[src/rtl/vending_machine_change.sv]
// vending_machine_change
//
// Vending controller with a configurable price, three coin denominations,
// change return and cancel/refund. Credit builds up one coin per cycle from
// the coin acceptor. When it reaches PRICE, dispense pulses for one cycle.
// Any remainder, or the whole credit on cancel, is then paid back one coin
// per cycle, largest denomination first.
//
// Parameters
//   PRICE     item price in cents (multiple of 5, >= 5)
//   CREDIT_W  credit register width (PRICE + 20 < 2**CREDIT_W)
//
// Ports
//   clk          rising-edge clock
//   reset        synchronous active-high reset
//   coin         coin inserted this cycle: 00 none, 01 = 5, 10 = 10, 11 = 25
//   cancel       refund request, sampled every cycle (ignored while paying out)
//   dispense     one-cycle product-release pulse
//   change_coin  coin paid out this cycle, same encoding as coin
//   coin_reject  one-cycle pulse: the coin sampled on the previous edge was refused
//   busy         high while paying out change or a refund
//   credit       current credit in cents
//
// State table
//   state   | meaning
//   COLLECT | accepting coins; vend on reaching PRICE, refund on cancel
//   CHANGE  | paying credit back greedily, one coin per cycle; coins refused

module vending_machine_change #(
  parameter int PRICE    = 15,
  parameter int CREDIT_W = 8
) (
  input  logic                clk,
  input  logic                reset,
  input  logic [1:0]          coin,
  input  logic                cancel,
  output logic                dispense,
  output logic [1:0]          change_coin,
  output logic                coin_reject,
  output logic                busy,
  output logic [CREDIT_W-1:0] credit
);

  typedef enum logic {
    COLLECT = 1'b0,
    CHANGE  = 1'b1
  } state_t;

  localparam logic [1:0] CODE_NONE = 2'b00;
  localparam logic [1:0] CODE_5    = 2'b01;
  localparam logic [1:0] CODE_10   = 2'b10;
  localparam logic [1:0] CODE_25   = 2'b11;

  localparam logic [CREDIT_W-1:0] VAL_5    = CREDIT_W'(5);
  localparam logic [CREDIT_W-1:0] VAL_10   = CREDIT_W'(10);
  localparam logic [CREDIT_W-1:0] VAL_25   = CREDIT_W'(25);
  localparam logic [CREDIT_W-1:0] PRICE_W  = CREDIT_W'(PRICE);

  state_t              state;
  logic [CREDIT_W-1:0] coin_val;
  logic [CREDIT_W-1:0] sum;
  logic [CREDIT_W-1:0] pay_val;
  logic [1:0]          pay_code;

  // Value of the coin presented this cycle.
  always_comb begin
    coin_val = '0;
    case (coin)
      CODE_5:  coin_val = VAL_5;
      CODE_10: coin_val = VAL_10;
      CODE_25: coin_val = VAL_25;
      default: coin_val = '0;
    endcase
  end

  // The parameter constraint keeps credit + 25 within CREDIT_W bits.
  assign sum = credit + coin_val;

  // Greedy payout: the largest denomination that still fits in the credit.
  // Credit is always a multiple of 5, so this never leaves a stranded residue.
  always_comb begin
    pay_val  = '0;
    pay_code = CODE_NONE;
    if (credit >= VAL_25) begin
      pay_val  = VAL_25;
      pay_code = CODE_25;
    end else if (credit >= VAL_10) begin
      pay_val  = VAL_10;
      pay_code = CODE_10;
    end else if (credit >= VAL_5) begin
      pay_val  = VAL_5;
      pay_code = CODE_5;
    end
  end

  always_ff @(posedge clk) begin
    if (reset) begin
      state       <= COLLECT;
      dispense    <= 1'b0;
      change_coin <= CODE_NONE;
      coin_reject <= 1'b0;
      credit      <= '0;
    end else begin
      dispense    <= 1'b0;
      change_coin <= CODE_NONE;
      coin_reject <= 1'b0;

      case (state)
        COLLECT: begin
          if (cancel) begin
            // A coin arriving with cancel is refunded along with the credit,
            // even if the total would have bought the item.
            credit <= sum;
            if (sum != '0) state <= CHANGE;
          end else if (sum >= PRICE_W) begin
            dispense <= 1'b1;
            credit   <= sum - PRICE_W;
            if (sum != PRICE_W) state <= CHANGE;
          end else begin
            credit <= sum;
          end
        end

        CHANGE: begin
          change_coin <= pay_code;
          credit      <= credit - pay_val;
          // Leaving here on the last coin makes busy drop while that coin
          // is shown on change_coin.
          if (credit == pay_val) state <= COLLECT;
          if (coin != CODE_NONE) coin_reject <= 1'b1;
        end

        default: state <= COLLECT;
      endcase
    end
  end

  assign busy = (state == CHANGE);

endmodule
[config.mk]
export PLATFORM = asap7
export DESIGN_NAME = vending_machine_change
export DESIGN_NICKNAME = d
export VERILOG_FILES = /design/src/rtl/vending_machine_change.sv
export SDC_FILE = /design/constraint.sdc
export NUM_CORES = 1
export LEC_CHECK = 0
export ABC_AREA = 1
export BUFFER_PORTS_ARGS = -buffer_cell BUFx2_ASAP7_75t_R
export CAP_MARGIN = 40
export CORE_UTILIZATION = 35
export CORNER = BC
export DETAILED_ROUTE_END_ITERATION = 16
export PLACE_DENSITY_LB_ADDON = 0.25
export REMOVE_ABC_BUFFERS = 1
export SLEW_MARGIN = 20
export SYNTH_ARGS = -nofsm -noshare
export SYNTH_HDL_FRONTEND = slang
export SYNTH_SLANG_ARGS = --single-unit
export TNS_END_PERCENT = 30
[constraint.sdc]
# times in ps, capacitances in fF
create_clock -name clk -period 410 [get_ports clk]
set_input_delay 102.5 -clock clk [delete_from_list [all_inputs] [get_ports clk]]
set_output_delay 102.5 -clock clk [all_outputs]
set_load 10 [all_outputs]
**Word level (Yosys, flattened, before mapping)**

Index checks and enable logic that the tools add are counted.

- Register bits: 13
- Bits of input ports: 5
- Word-level logic and storage cells: 40

- Add/subtract/negate cells: 3
- $lt $le $gt $ge: 4
- Equal/unequal tests: 5
- Muxes and demuxes: 18
- Bitwise gates (word level): 1
- Reductions and logical operators: 4

Operators by type and width:

| kind | number |
|---|---|
| $ge 8x4->1 const B | 2 |
| $mux 8 | 2 |
| $pmux 8 s2 | 1 |
| $pmux 5 s3 | 1 |
| $add 8x8->8 | 1 |
| $eq 8x8->1 | 1 |
| $ge 8x3->1 const B | 1 |
| $ge 8x5->1 const B | 1 |
| $mux 1 | 8 |
| $ne 8x4->1 const B | 1 |
| $reduce_bool 8->1 | 1 |
| $sub 8x4->8 const B | 1 |
| $sub 8x8->8 | 1 |
| $mux 5 | 1 |
| $eq 2x2->1 const B | 2 |
| $mux 2 | 2 |
| $mux 4 | 1 |
| $mux 3 | 1 |
| $reduce_or 3->1 | 1 |
| $eq 2x1->1 const B | 1 |
| $pmux 1 s2 | 1 |
| $reduce_bool 2->1 | 1 |
| $reduce_or 2->1 | 1 |
| $not 1->1 | 1 |

**Depth between registers and ports, before layout**

Gate-level depths: netlist of the first run.

- Word-level depth: 8
- Depth in mapped cells: 16
- Depth with buffers taken out: 15

**Worst setup path after synthesis of the first run**

No wires, ideal clock.

- Kind: in2reg
- From: in coin[1]
- To: reg credit[0]
- Library setup time: 15.3 ps
- Arrival: 292.8 ps
- Path slack: 101.9 ps
- Stages on the path: 11
- Path buffers: 1
- Cell sequence: BUFx8 -> NAND2x1 -> AOI21x1 -> NAND3x1 -> AOI21x1 -> NAND3x1 -> XOR2x2 -> OAI21x1 -> NAND2x2 -> XOR2x1 -> AOI21x1

- Word-level cells in the longest chain between the ends: 7

RTL lines:

| what | line | source |
|---|---|---|
| from (decl) | 35 | `input logic [1:0] coin,` |
| $eq 2x2->1 or $eq 2x1->1 (tied branches) | 68 | `case (coin)` |
| $pmux 5 s3 * | 68 |  |
| $add 8x8->8 * | 77 | `assign sum = credit + coin_val;` |
| $sub 8x4->8 or $ge 8x4->1 (tied branches) | 117, 115 |  |
| $mux 8 | 115 | `end else if (sum >= PRICE_W) begin` |
| $mux 8 * | 110 | `if (cancel) begin` |
| $pmux 8 s2 * | 108 | `case (state)` |
| to (signal assigned) | 113 | `credit <= sum;` |
| to (signal assigned) | 117 | `credit <= sum - PRICE_W;` |
| to (signal assigned) | 120 | `credit <= sum;` |
| to (decl) | 41 | `output logic [CREDIT_W-1:0] credit` |

Mark *: on every way between the ends. The rest lies on a longest branch, timed or not.
A chain may end at the register's enable or synchronous reset.

**Worst setup path after layout of the first run**

- From: reg credit[5]
- To: reg credit[4]

- Word-level cells in the longest chain between the ends: 6

RTL lines:

| what | line | source |
|---|---|---|
| $ge 8x3->1 | 90 | `end else if (credit >= VAL_5) begin` |
| $mux 3 | 90 |  |
| $mux 4 | 87 | `end else if (credit >= VAL_10) begin` |
| $mux 5 | 84 | `if (credit >= VAL_25) begin` |
| $sub 8x8->8 | 126 | `credit <= credit - pay_val;` |
| $pmux 8 s2 * | 108 |  |

Marked as above.

==> key figures, run 1 <==
Outcome
  – Outcome: complete, no violations

Finish
  – Core Util, Final: just under 40%
  – Register Area: 3.791 µm²
  – Ratio of cells with drive above 1 in the final layout: between 20% and 30%
  – Final net count: 221
  – Area added between synthesis and finish: 9.101%
  – ANT cells: 0
  – Fill cells: between 300 and 400
  – Footprint of the multi-input gates: roughly 15 µm²

Setup path
  – Worst Setup SP: credit[5]$_SDFF_PP0_
  – Worst path slowest cell: DFFHQNx1
  – R2R depth: 14
  – Req. time, crit path: about 430 ps
  – Flop2flop setup slack: 102 ps
  – Worst flop-to-flop path endpoint: credit[4]$_SDFF_PP0_
  – Startpoint Class: flop
  – CP arrival: between 300 and 400 ps
  – CP cell instances: NAND2x1 > NOR2x1 > NAND3x2 > INVx3 > AOI21x1 > INVx1 > NAND2x1 > INVx1 > FAx1 > INVx1 > AO21x1 > AOI21x1 > OAI21x1 > AOI21x1
  – Critical path capture point type: flop
  – CP max FO: 7
  – Slowest stage delay, CP: 63 ps
  – Buf+Inv Stages, Crit Path: 4
  – R2R Path Start: credit[5]$_SDFF_PP0_
  – CP Class: flop to flop
  – Largest delay share family, worst path: simple AND/OR/NAND/NOR gates

Min path
  – Hold Crit Depth: 1
  – Hold Crit Start: busy$_SDFF_PP0_
  – Hold EP: credit[0]$_SDFF_PP0_
  – Worst hold path class: flop to flop

Clock network
  – CTS Buf Count: 3
  – Post-CTS Setup Bufs: 0
  – Clock Pin Slew Worst Setup and Hold Paths: about 18 ps
  – H-tree levels: 1
  – CTS tree: done
  – Clk root buf: BUFx2
  – CTS-repair resized insts: 0
  – Hold Buf Count CTS: 0
  – CTS Sinks: 13
  – Worst skew pair latency: just over 30 ps
  – Max Root-Sink Buffers: 2

Timing
  – Final hold violation count: 0
  – Period utilization: between 70% and 80%
  – Setup TNS: 0 ps
  – Slew Limit Fails: 0
  – RSZ-0062 raised after global routing: false
  – Hold Slack: ~50 ps
  – Max Clk Rate: 3250 MHz
  – Layout Skew: roughly 2.4 ps
  – Rel. slew slack: 77.32%
  – Slew @ Worst Pin: 72.58 ps
  – Crit path time final: 307.7 ps
  – Worst Slack Setup Final: 102.3 ps
  – Setup-failing EPs final: 0

Logic synthesis
  – Yosys warning count: 1
  – Cells after synthesis: just over 200
  – Post-Syn Area: about 22 µm²
  – Syn Area/Cell: between 0.1 and 0.15 µm²
  – Sequential share of the synthesized area: roughly 17%
  – Seq cells post-synth: 13
  – Cell variety after synth: 31

GRT
  – GRT Total Usage: ~4.9%
  – First-pass GRT wire length: 620 µm
  – Grt ovf: 0
  – Top Usage Layer GRT: M2
  – GRT M2 Usage: a little under an eighth
  – Routing usage on M3: 9.097%
  – Vias in the first global route: around 1400
  – Largest net degree at the start of global routing: 10
  – Grt M4 use: between 2 and 2.5%

Detailed routing
  – Vias: 1484
  – Post-Route WL: 375 µm
  – DR iter-0 viols: 8
  – Wire length per cell: about 1.4 µm
  – DRT antenna net count: 0
  – Vias per inst: ~5.5
  – DR DRC count: 0
  – Initial DRT Pass Iterations: 3

Die
  – Die height: between 9 and 10 µm
  – FP Rows: 29
  – Core Area: between 60 and 70 µm²
  – Die width: ~10 µm
  – Initial Utilization: between 30 and 40%
  – IO Count: 18
  – Die area: roughly 100 µm²

Pwr
  – VDD IR max: about 3.4 mV
  – Total Power: 608.1 µW
  – Leakage power: approximately 0.014 µW
  – Pwr Density: roughly 25000 mW/mm²

Run
  – MaxCap Viol Count: 0

Placement
  – GP Congestion: roughly 0.52
  – Final HPWL DP: approximately 320 µm
  – DP Worst Slack: 76.18 ps
  – Port bufs: 17
==> cell families (layout without fill, tap and decap cells) <==
family	after synthesis	after routing	synth area share, %
simple gates	68	68	30.58
compound gates	58	58	29.14
buf+inv	52	64	15.06
flops	13	13	17.03
xor+xnor	10	10	7.269
fa+ha+maj	1	1	0.9168
==> report_power, final <==
part	switching, µW	internal [µW]
clock	15.8	13.0
sequential	33.0	77.4
combinational	295	174
total	344	264
==> placed cells by master (no fill, tap or decap) <==
cell type / n
NAND2x1: 22
FAx1: 1
NAND2x2: 6
OA21x2: 5
INVx3: 1
XNOR2x2: 2
INVx4: 1
AOI211x1: 2
NOR2x1: 18
XOR2x2: 7
OR2x2: 1
INVx1: 34
DFFHQNx1: 13
AND3x1: 4
XOR2x1: 1
BUFx2: 21
OR3x1: 1
AO21x1: 12
INVx5: 1
AOI21x1: 18
NAND3x1: 4
AND4x1: 1
AOI22x1: 1
INVx2: 5
AND2x2: 10
OAI21x1: 20
INVx6: 1
NAND3x2: 1
==> metal layers <==
layer / wire [µm] / up-vias
M1: - / 646
M2: 172 / 795
M3: 172 / 37
M4: 25 / 6
M5: 5 / 0
M6: 0 / 0
M7: 0 / -
==> cell type report <==
| type | count | area share (%) |
|---|---|---|
| clock buffers | 4 | 1.200 |
| multi-input cells | 137 | 62.25 |
| well taps | 58 | 6.963 |
| flip-flops and latches | 13 | 15.61 |
| inverters | 43 | 8.884 |
| repair buffers | 17 | 5.102 |
==> worst max-delay path by stage <==
stage | slack [ps] | end | cells after the start
final | 102 | credit[4]$_SDFF_PP0_ | 14
after global routing | 88 | credit[4]$_SDFF_PP0_ | 14
after CTS | 103 | credit[4]$_SDFF_PP0_ | 14
after detailed placement | 76 | credit[0]$_SDFF_PP0_ | 12
after global placement | 79 | credit[0]$_SDFF_PP0_ | 12
after floorplan | 110 | credit[4]$_SDFF_PP0_ | 15
==> flip-flops by register name, indices dropped and copies added, names as in the netlist <==
register,flops
change_coin,2
credit,8
busy,1
coin_reject,1
dispense,1
==> metrics by stage <==
stage / cell area (µm²) / cells
6_report: 24.29 / 272
5_1_grt: 24.29 / 272
4_1_cts: 24.29 / 272
3_5_place_dp: 24.00 / 268
3_3_place_gp: 24.00 / 268
2_1_floorplan: 21.07 / 193
==> cells in the mapped netlist <==
| master | n | share of area, % |
|---|---|---|
| AND2x2 | 10 | 3.9 |
| AND3x1 | 4 | 1.6 |
| AND4x1 | 1 | 0.46 |
| AO21x1 | 12 | 4.7 |
| AOI211x1 | 2 | 1.6 |
| AOI21x1 | 18 | 9.4 |
| AOI22x1 | 1 | 0.65 |
| BUFx2 | 2 | 0.65 |
| BUFx3 | 1 | 0.39 |
| BUFx6f | 3 | 2.0 |
| BUFx8 | 3 | 2.4 |
| DFFHQNx1 | 13 | 17 |
| FAx1 | 1 | 0.92 |
| INVx1 | 34 | 6.7 |
| INVx2 | 5 | 1.3 |
| INVx3 | 1 | 0.33 |
| INVx4 | 1 | 0.39 |
| INVx5 | 1 | 0.46 |
| INVx6 | 1 | 0.52 |
| NAND2x1 | 22 | 8.6 |
| NAND2x2 | 6 | 3.9 |
| NAND3x1 | 4 | 2.9 |
| NAND3x2 | 1 | 1.3 |
| NOR2x1 | 18 | 7.1 |
| OA21x2 | 5 | 2.3 |
| OAI21x1 | 20 | 10 |
| OR2x2 | 1 | 0.39 |
| OR3x1 | 1 | 0.39 |
| XNOR2x2 | 2 | 1.4 |
| XOR2x1 | 1 | 0.79 |
| XOR2x2 | 7 | 5.0 |
Note: power is estimated with default switching activity, not from simulation.
==> run 2: changes to the inputs <==
==> constraint.sdc (replaced) <==
# times in ps, capacitances in fF
create_clock -name clk -period 290 [get_ports clk]
set_input_delay 72.5 -clock clk [delete_from_list [all_inputs] [get_ports clk]]
set_output_delay 72.5 -clock clk [all_outputs]
set_load 10 [all_outputs]
==> run 2 against run 1 <==
Count of clock-buffer cells in the layout unchanged. Critical path depth down 3. First-iteration DRC count increased to 4.1 times the previous value. Clock power grew 42%. Critical path type unchanged. Worst hold slack got worse by 0.38 ps. Sequential share of layout area down 1.0 points. Largest cell class unchanged. Largest power group unchanged. Clock skew is 0.37 ps lower. Setup slack worse by 78 ps.
==> key figures, run 2 (synthesis results as in run 1) <==
Die
  – Die width: between 9 and 10 µm
  – Die height: around 10 µm
  – Die area: around 100 µm²
  – Core Area: slightly above 60 µm²
  – FP Rows: 29
  – Initial Utilization: ~36%
  – IO Count: 18

Detailed routing
  – DR iter-0 viols: 33
  – Vias per inst: about 5.3
  – Initial DRT Pass Iterations: 3
  – DRT antenna net count: 0
  – Post-Route WL: about 390 µm
  – Wire length per cell: 1.340 µm
  – Vias: about 1500
  – DR DRC count: 0

Setup path
  – Worst path slowest cell: DFFHQNx1
  – CP arrival: approximately 290 ps
  – Most common cell on crit path: AOI21x1
  – CP max FO: 5
  – Critical path capture point type: flop
  – Largest delay share family, worst path: compound AO/OA/AOI/OAI gates
  – CP cell instances: INVx6 > NAND2x2 > AOI21x1 > NAND3x1 > AOI21x1 > NAND3x1 > XOR2x2 > OAI21x1 > NAND2x2 > XOR2x1 > AOI21x1
  – Slowest stage delay, CP: ~64 ps
  – CP Class: flop to flop
  – Buf+Inv Stages, Crit Path: 1
  – Req. time, crit path: ~310 ps
  – Startpoint Class: flop

Clock network
  – Worst skew pair latency: approximately 31 ps
  – Clk root buf: BUFx2
  – CTS Sinks: 13
  – Hold Buf Count CTS: 0
  – CTS Buf Count: 3
  – Clock Pin Slew Worst Setup and Hold Paths: between 15 and 20 ps
  – H-tree levels: 1
  – Max Root-Sink Buffers: 2
  – Post-CTS Setup Bufs: 0
  – CTS-repair resized insts: 0
  – CTS tree: done

Finish
  – Most common cell after layout, fill and taps aside: INVx1
  – Finished Layout Cells: 291
  – Ratio of cells with drive above 1 in the final layout: 34.76%
  – ANT cells: 0
  – Area added between synthesis and finish: 16.57%
  – Most flops, register: credit
  – Most frequent cells in the layout: 34 x INVx1, 22 x NAND2x1, 21 x BUFx2
  – Biggest regs: credit: 8 flops, change_coin: 2 flops
  – Max reg flops: 8
  – Final net count: 240

GRT
  – Largest net degree at the start of global routing: 8
  – Grt ovf: 0
  – Vias in the first global route: 1544
  – First-pass GRT wire length: between 600 and 700 µm
  – GRT Total Usage: under 10%

Placement
  – Final HPWL DP: between 300 and 400 µm
  – GP Congestion: about 0.5
  – DP Worst Slack: -1.890 ps
  – Inst Count DP: around 290
  – Port bufs: 17

Pwr
  – Pwr Density: around 35000 mW/mm²
  – VDD IR max: roughly 4.8 mV
  – Leakage power: approximately 0.016 µW

Run
  – MaxCap Viol Count: 0

Timing
  – Setup-failing EPs final: 0
  – Crit path time final: ~270 ps
  – Max Clk Rate: 3763 MHz
  – Slew Limit Fails: 0
  – Slew @ Worst Pin: 63.90 ps
  – Layout Skew: approximately 2.0 ps
  – Period utilization: 91.63%
  – RSZ-0062 raised after global routing: false
  – Rel. slew slack: about 80%
  – Worst Slack Setup Final: 24.27 ps
  – Final hold violation count: 0

Outcome
  – Outcome: complete, no violations

Min path
  – Worst hold path class: flop to flop
==> run 2: cell types whose count changed in the layout (fill, tap and decap cells not counted), sizes merged <==
cell,delta
BUF,+19
==> run 2: per-layer routing <==
metal	part of all wire, %	wire [µm]	track usage [%]
M3	46	181	10.08
M7	0	0	0
M2	46	180	11.80
M6	0	0	0
M4	5.9	23	2.219
M5	1.0	4	0.5141
==> run 2: final timing paths <==
| path | cells past startpoint | to | start | slack [ps] |
|---|---|---|---|---|
| worst min-delay path | 1 | credit[0]$_SDFF_PP0_ | busy$_SDFF_PP0_ | 49 |
| worst min register to register | 1 | credit[0]$_SDFF_PP0_ | busy$_SDFF_PP0_ | 49 |
| worst max-delay path | 11 | credit[0]$_SDFF_PP0_ | credit[0]$_SDFF_PP0_ | 24 |
| worst max register to register | 11 | credit[0]$_SDFF_PP0_ | credit[0]$_SDFF_PP0_ | 24 |
==> run 2: area by class of cell <==
cell class,count,area [µm²]
Clock buffer,4,0.2916
Fill cell,362,36.20
Inverter,43,2.158
Multi-Input combinational cell,137,15.12
Sequential cell,13,3.791
Tap cell,58,1.691
Timing Repair Buffer,36,2.901
==> run 2: per-stage QoR <==
step | power, µW | hold slack [ps] | utilization (%) | cell area (µm²) | setup TNS [ps]
6_report | 910.8 | 49.48 | 41.75 | 25.95 | 0
5_1_grt | 948.0 | 51.56 | 41.75 | 25.95 | 0
4_1_cts | 916.9 | 50.14 | 41.75 | 25.95 | 0
3_5_place_dp | 876.5 | 48.73 | 41.29 | 25.66 | -1.890
3_3_place_gp | 876.8 | 49.82 | 41.29 | 25.66 | 0
2_1_floorplan | 751.9 | 45.32 | - | 21.07 | -12.71
==> run 2: report_power, final <==
part / internal, µW / total (µW) / leakage (µW) / switching (µW)
Clock: 18.4 / 41.0 / 0.000174 / 22.7
Combinational: 286 / 734 / 0.0138 / 448
Sequential: 109 / 136 / 0.00210 / 27.0
Total: 413 / 911 / 0.0161 / 498
==> run 3: changes to the inputs <==
--- a/config.mk
+++ b/config.mk
@@ -13,6 +13,7 @@
 export DETAILED_ROUTE_END_ITERATION = 16
 export PLACE_DENSITY_LB_ADDON = 0.25
 export REMOVE_ABC_BUFFERS = 1
+export SETUP_SLACK_MARGIN = 50.0
 export SLEW_MARGIN = 20
 export SYNTH_ARGS = -nofsm -noshare
 export SYNTH_HDL_FRONTEND = slang
==> run 3 against run 2 <==
Highest routed layer unchanged. Die area stayed put. Largest cell class unchanged. Cell area rose by 9.8%. Cell count increased by 7.2%. Critical endpoint is now credit[4]$_SDFF_PP0_. Non-clock buffer count is 21 higher. Sequential power barely moved. Sequential share of layout area shrank 1.2 points. Register-to-register slack improved by 17 ps.
==> key figures, run 3 (synthesis results as in run 1) <==
Finish
  – Most frequent cells in the layout: 38 x BUFx3, 32 x INVx1, 20 x NAND2x1, 20 x OAI21x1, 19 x BUFx2
  – Most flops, register: credit
  – Ratio of cells with drive above 1 in the final layout: 44.09%
  – Biggest regs: credit: 8 flops, change_coin: 2 flops
  – Fill cells: 362
  – ANT cells: 0
  – Max reg flops: 8
  – Area added between synthesis and finish: 27.96%
  – Core Util, Final: 45.84%
  – Most common cell after layout, fill and taps aside: BUFx3
  – Final net count: roughly 260

Setup path
  – CP arrival: about 270 ps
  – Worst Setup SP: coin[0]
  – R2R Path Start: credit[0]$_SDFF_PP0_
  – CP Class: primary input to flop
  – Req. time, crit path: roughly 310 ps
  – CP max FO: 5
  – Startpoint Class: primary input
  – Critical path capture point type: flop

Die
  – Die height: roughly 10 µm
  – FP Rows: 29
  – IO Count: 18
  – Core Area: between 60 and 70 µm²
  – Die width: 9.975 µm
  – Die area: 99.50 µm²
  – Initial Utilization: between 30% and 40%

Placement
  – GP Congestion: between 0.5 and 0.6
  – DP Worst Slack: -1.890 ps
  – Final HPWL DP: around 340 µm
  – Port bufs: 17

Detailed routing
  – Initial DRT Pass Iterations: 3
  – DR DRC count: 0
  – Wire length per cell: 1.353 µm
  – Post-Route WL: between 400 and 500 µm
  – Vias per inst: between 5 and 6
  – DRT antenna net count: 0
  – Vias: around 1600
  – DR iter-0 viols: 13

Timing
  – Crit path time final: roughly 250 ps
  – Max Clk Rate: about 4000 MHz
  – Slew @ Worst Pin: a little under 60 ps
  – Setup TNS: 0 ps
  – Slew Limit Fails: 0
  – Setup-failing EPs final: 0
  – Rel. slew slack: about four fifths
  – Period utilization: 86.18%
  – RSZ-0062 raised after global routing: true
  – Worst Slack Setup Final: ~40 ps
  – Layout Skew: ~1.9 ps
  – Final hold violation count: 0

Clock network
  – CTS Buf Count: 3
  – Worst skew pair latency: between 30 and 40 ps
  – Clock Pin Slew Worst Setup and Hold Paths: between 15 and 20 ps
  – H-tree levels: 1
  – Clk root buf: BUFx2
  – CTS tree: done
  – Max Root-Sink Buffers: 2
  – Hold Buf Count CTS: 0
  – CTS Sinks: 13

GRT
  – Grt M4 use: about 2.2%
  – Grt ovf: 0
  – Largest net degree at the start of global routing: 8
  – Top Usage Layer GRT: M2
  – First-pass GRT wire length: a little under 700 µm
  – GRT M2 Usage: between 10 and 15%
  – Vias in the first global route: ~1600
  – GRT Total Usage: between 5 and 6%
  – Routing usage on M3: 11.12%

Pwr
  – Pwr Density: between 30000 and 40000 mW/mm²
  – Total Power: 1003 µW
  – Leakage power: 0.01875 µW
  – VDD IR max: approximately 5.5 mV

Min path
  – Worst hold path class: flop to flop
  – Hold Crit Start: busy$_SDFF_PP0_

Outcome
  – Outcome: complete, no violations

Run
  – MaxCap Viol Count: 0
run 3: where the power goes:
| part | internal, µW | switching, µW | total, µW |
|---|---|---|---|
| clock network | 18.4 | 22.8 | 41.1 |
| logic | 351 | 478 | 829 |
| registers | 110 | 22.6 | 133 |
| total | 479 | 524 | 1000 |
run 3: worst max-delay path, cell delays in order:
cell and delay (ps):
BUFx4f 15, INVx4 8, NAND2x2 7, AOI21x1 15, BUFx6f 17, NAND2x2 7
OAI21x1 11, XOR2x2 30, AOI21x1 10, NAND2x1 13, OAI21x1 17, BUFx3 20
NOR2x2 7, OAI21x1 8, AOI21x1 11
run 3: area by class of cell:
class	instances	area [µm²]	share of cell area, %
multi-input cells	137	15.53	54.50
repair buffers	57	4.972	17.45
flip-flops and latches	13	3.820	13.41
inverters	43	2.187	7.677
well taps	58	1.691	5.937
clock buffers	4	0.2916	1.024
run 3: stage by stage:
step,cell area (µm²),hold WS [ps],std cells
5_1_grt,28.49,51.56,312
3_5_place_dp,25.66,48.73,287
4_1_cts,27.77,51.61,307
6_report,28.49,51.56,312
3_3_place_gp,25.66,49.82,287
2_1_floorplan,21.07,45.32,193
run 3: per-layer routing:
metal	part of all wire, %	wire length [µm]	vias up
M1	-	-	725
M2	43	183	864
M3	49	207	43
M4	6.2	26	6
M5	0.95	4	0
M6	0	0	0
M7	0	0	-
run 3: what timing repair did:
item,in CTS,in global routing
cloned,0,0
setup buffers,16,5
setup endpoints to repair,10,10
gates resized for setup,9,5
pin swaps,19,16
run 3: worst paths after layout:
kind | slack, ps | end | cells past startpoint
worst max-delay path | 40 | credit[4]$_SDFF_PP0_ | 15
worst min register to register | 52 | credit[0]$_SDFF_PP0_ | 1
worst max register to register | 41 | credit[4]$_SDFF_PP0_ | 14
worst min-delay path | 52 | credit[0]$_SDFF_PP0_ | 1
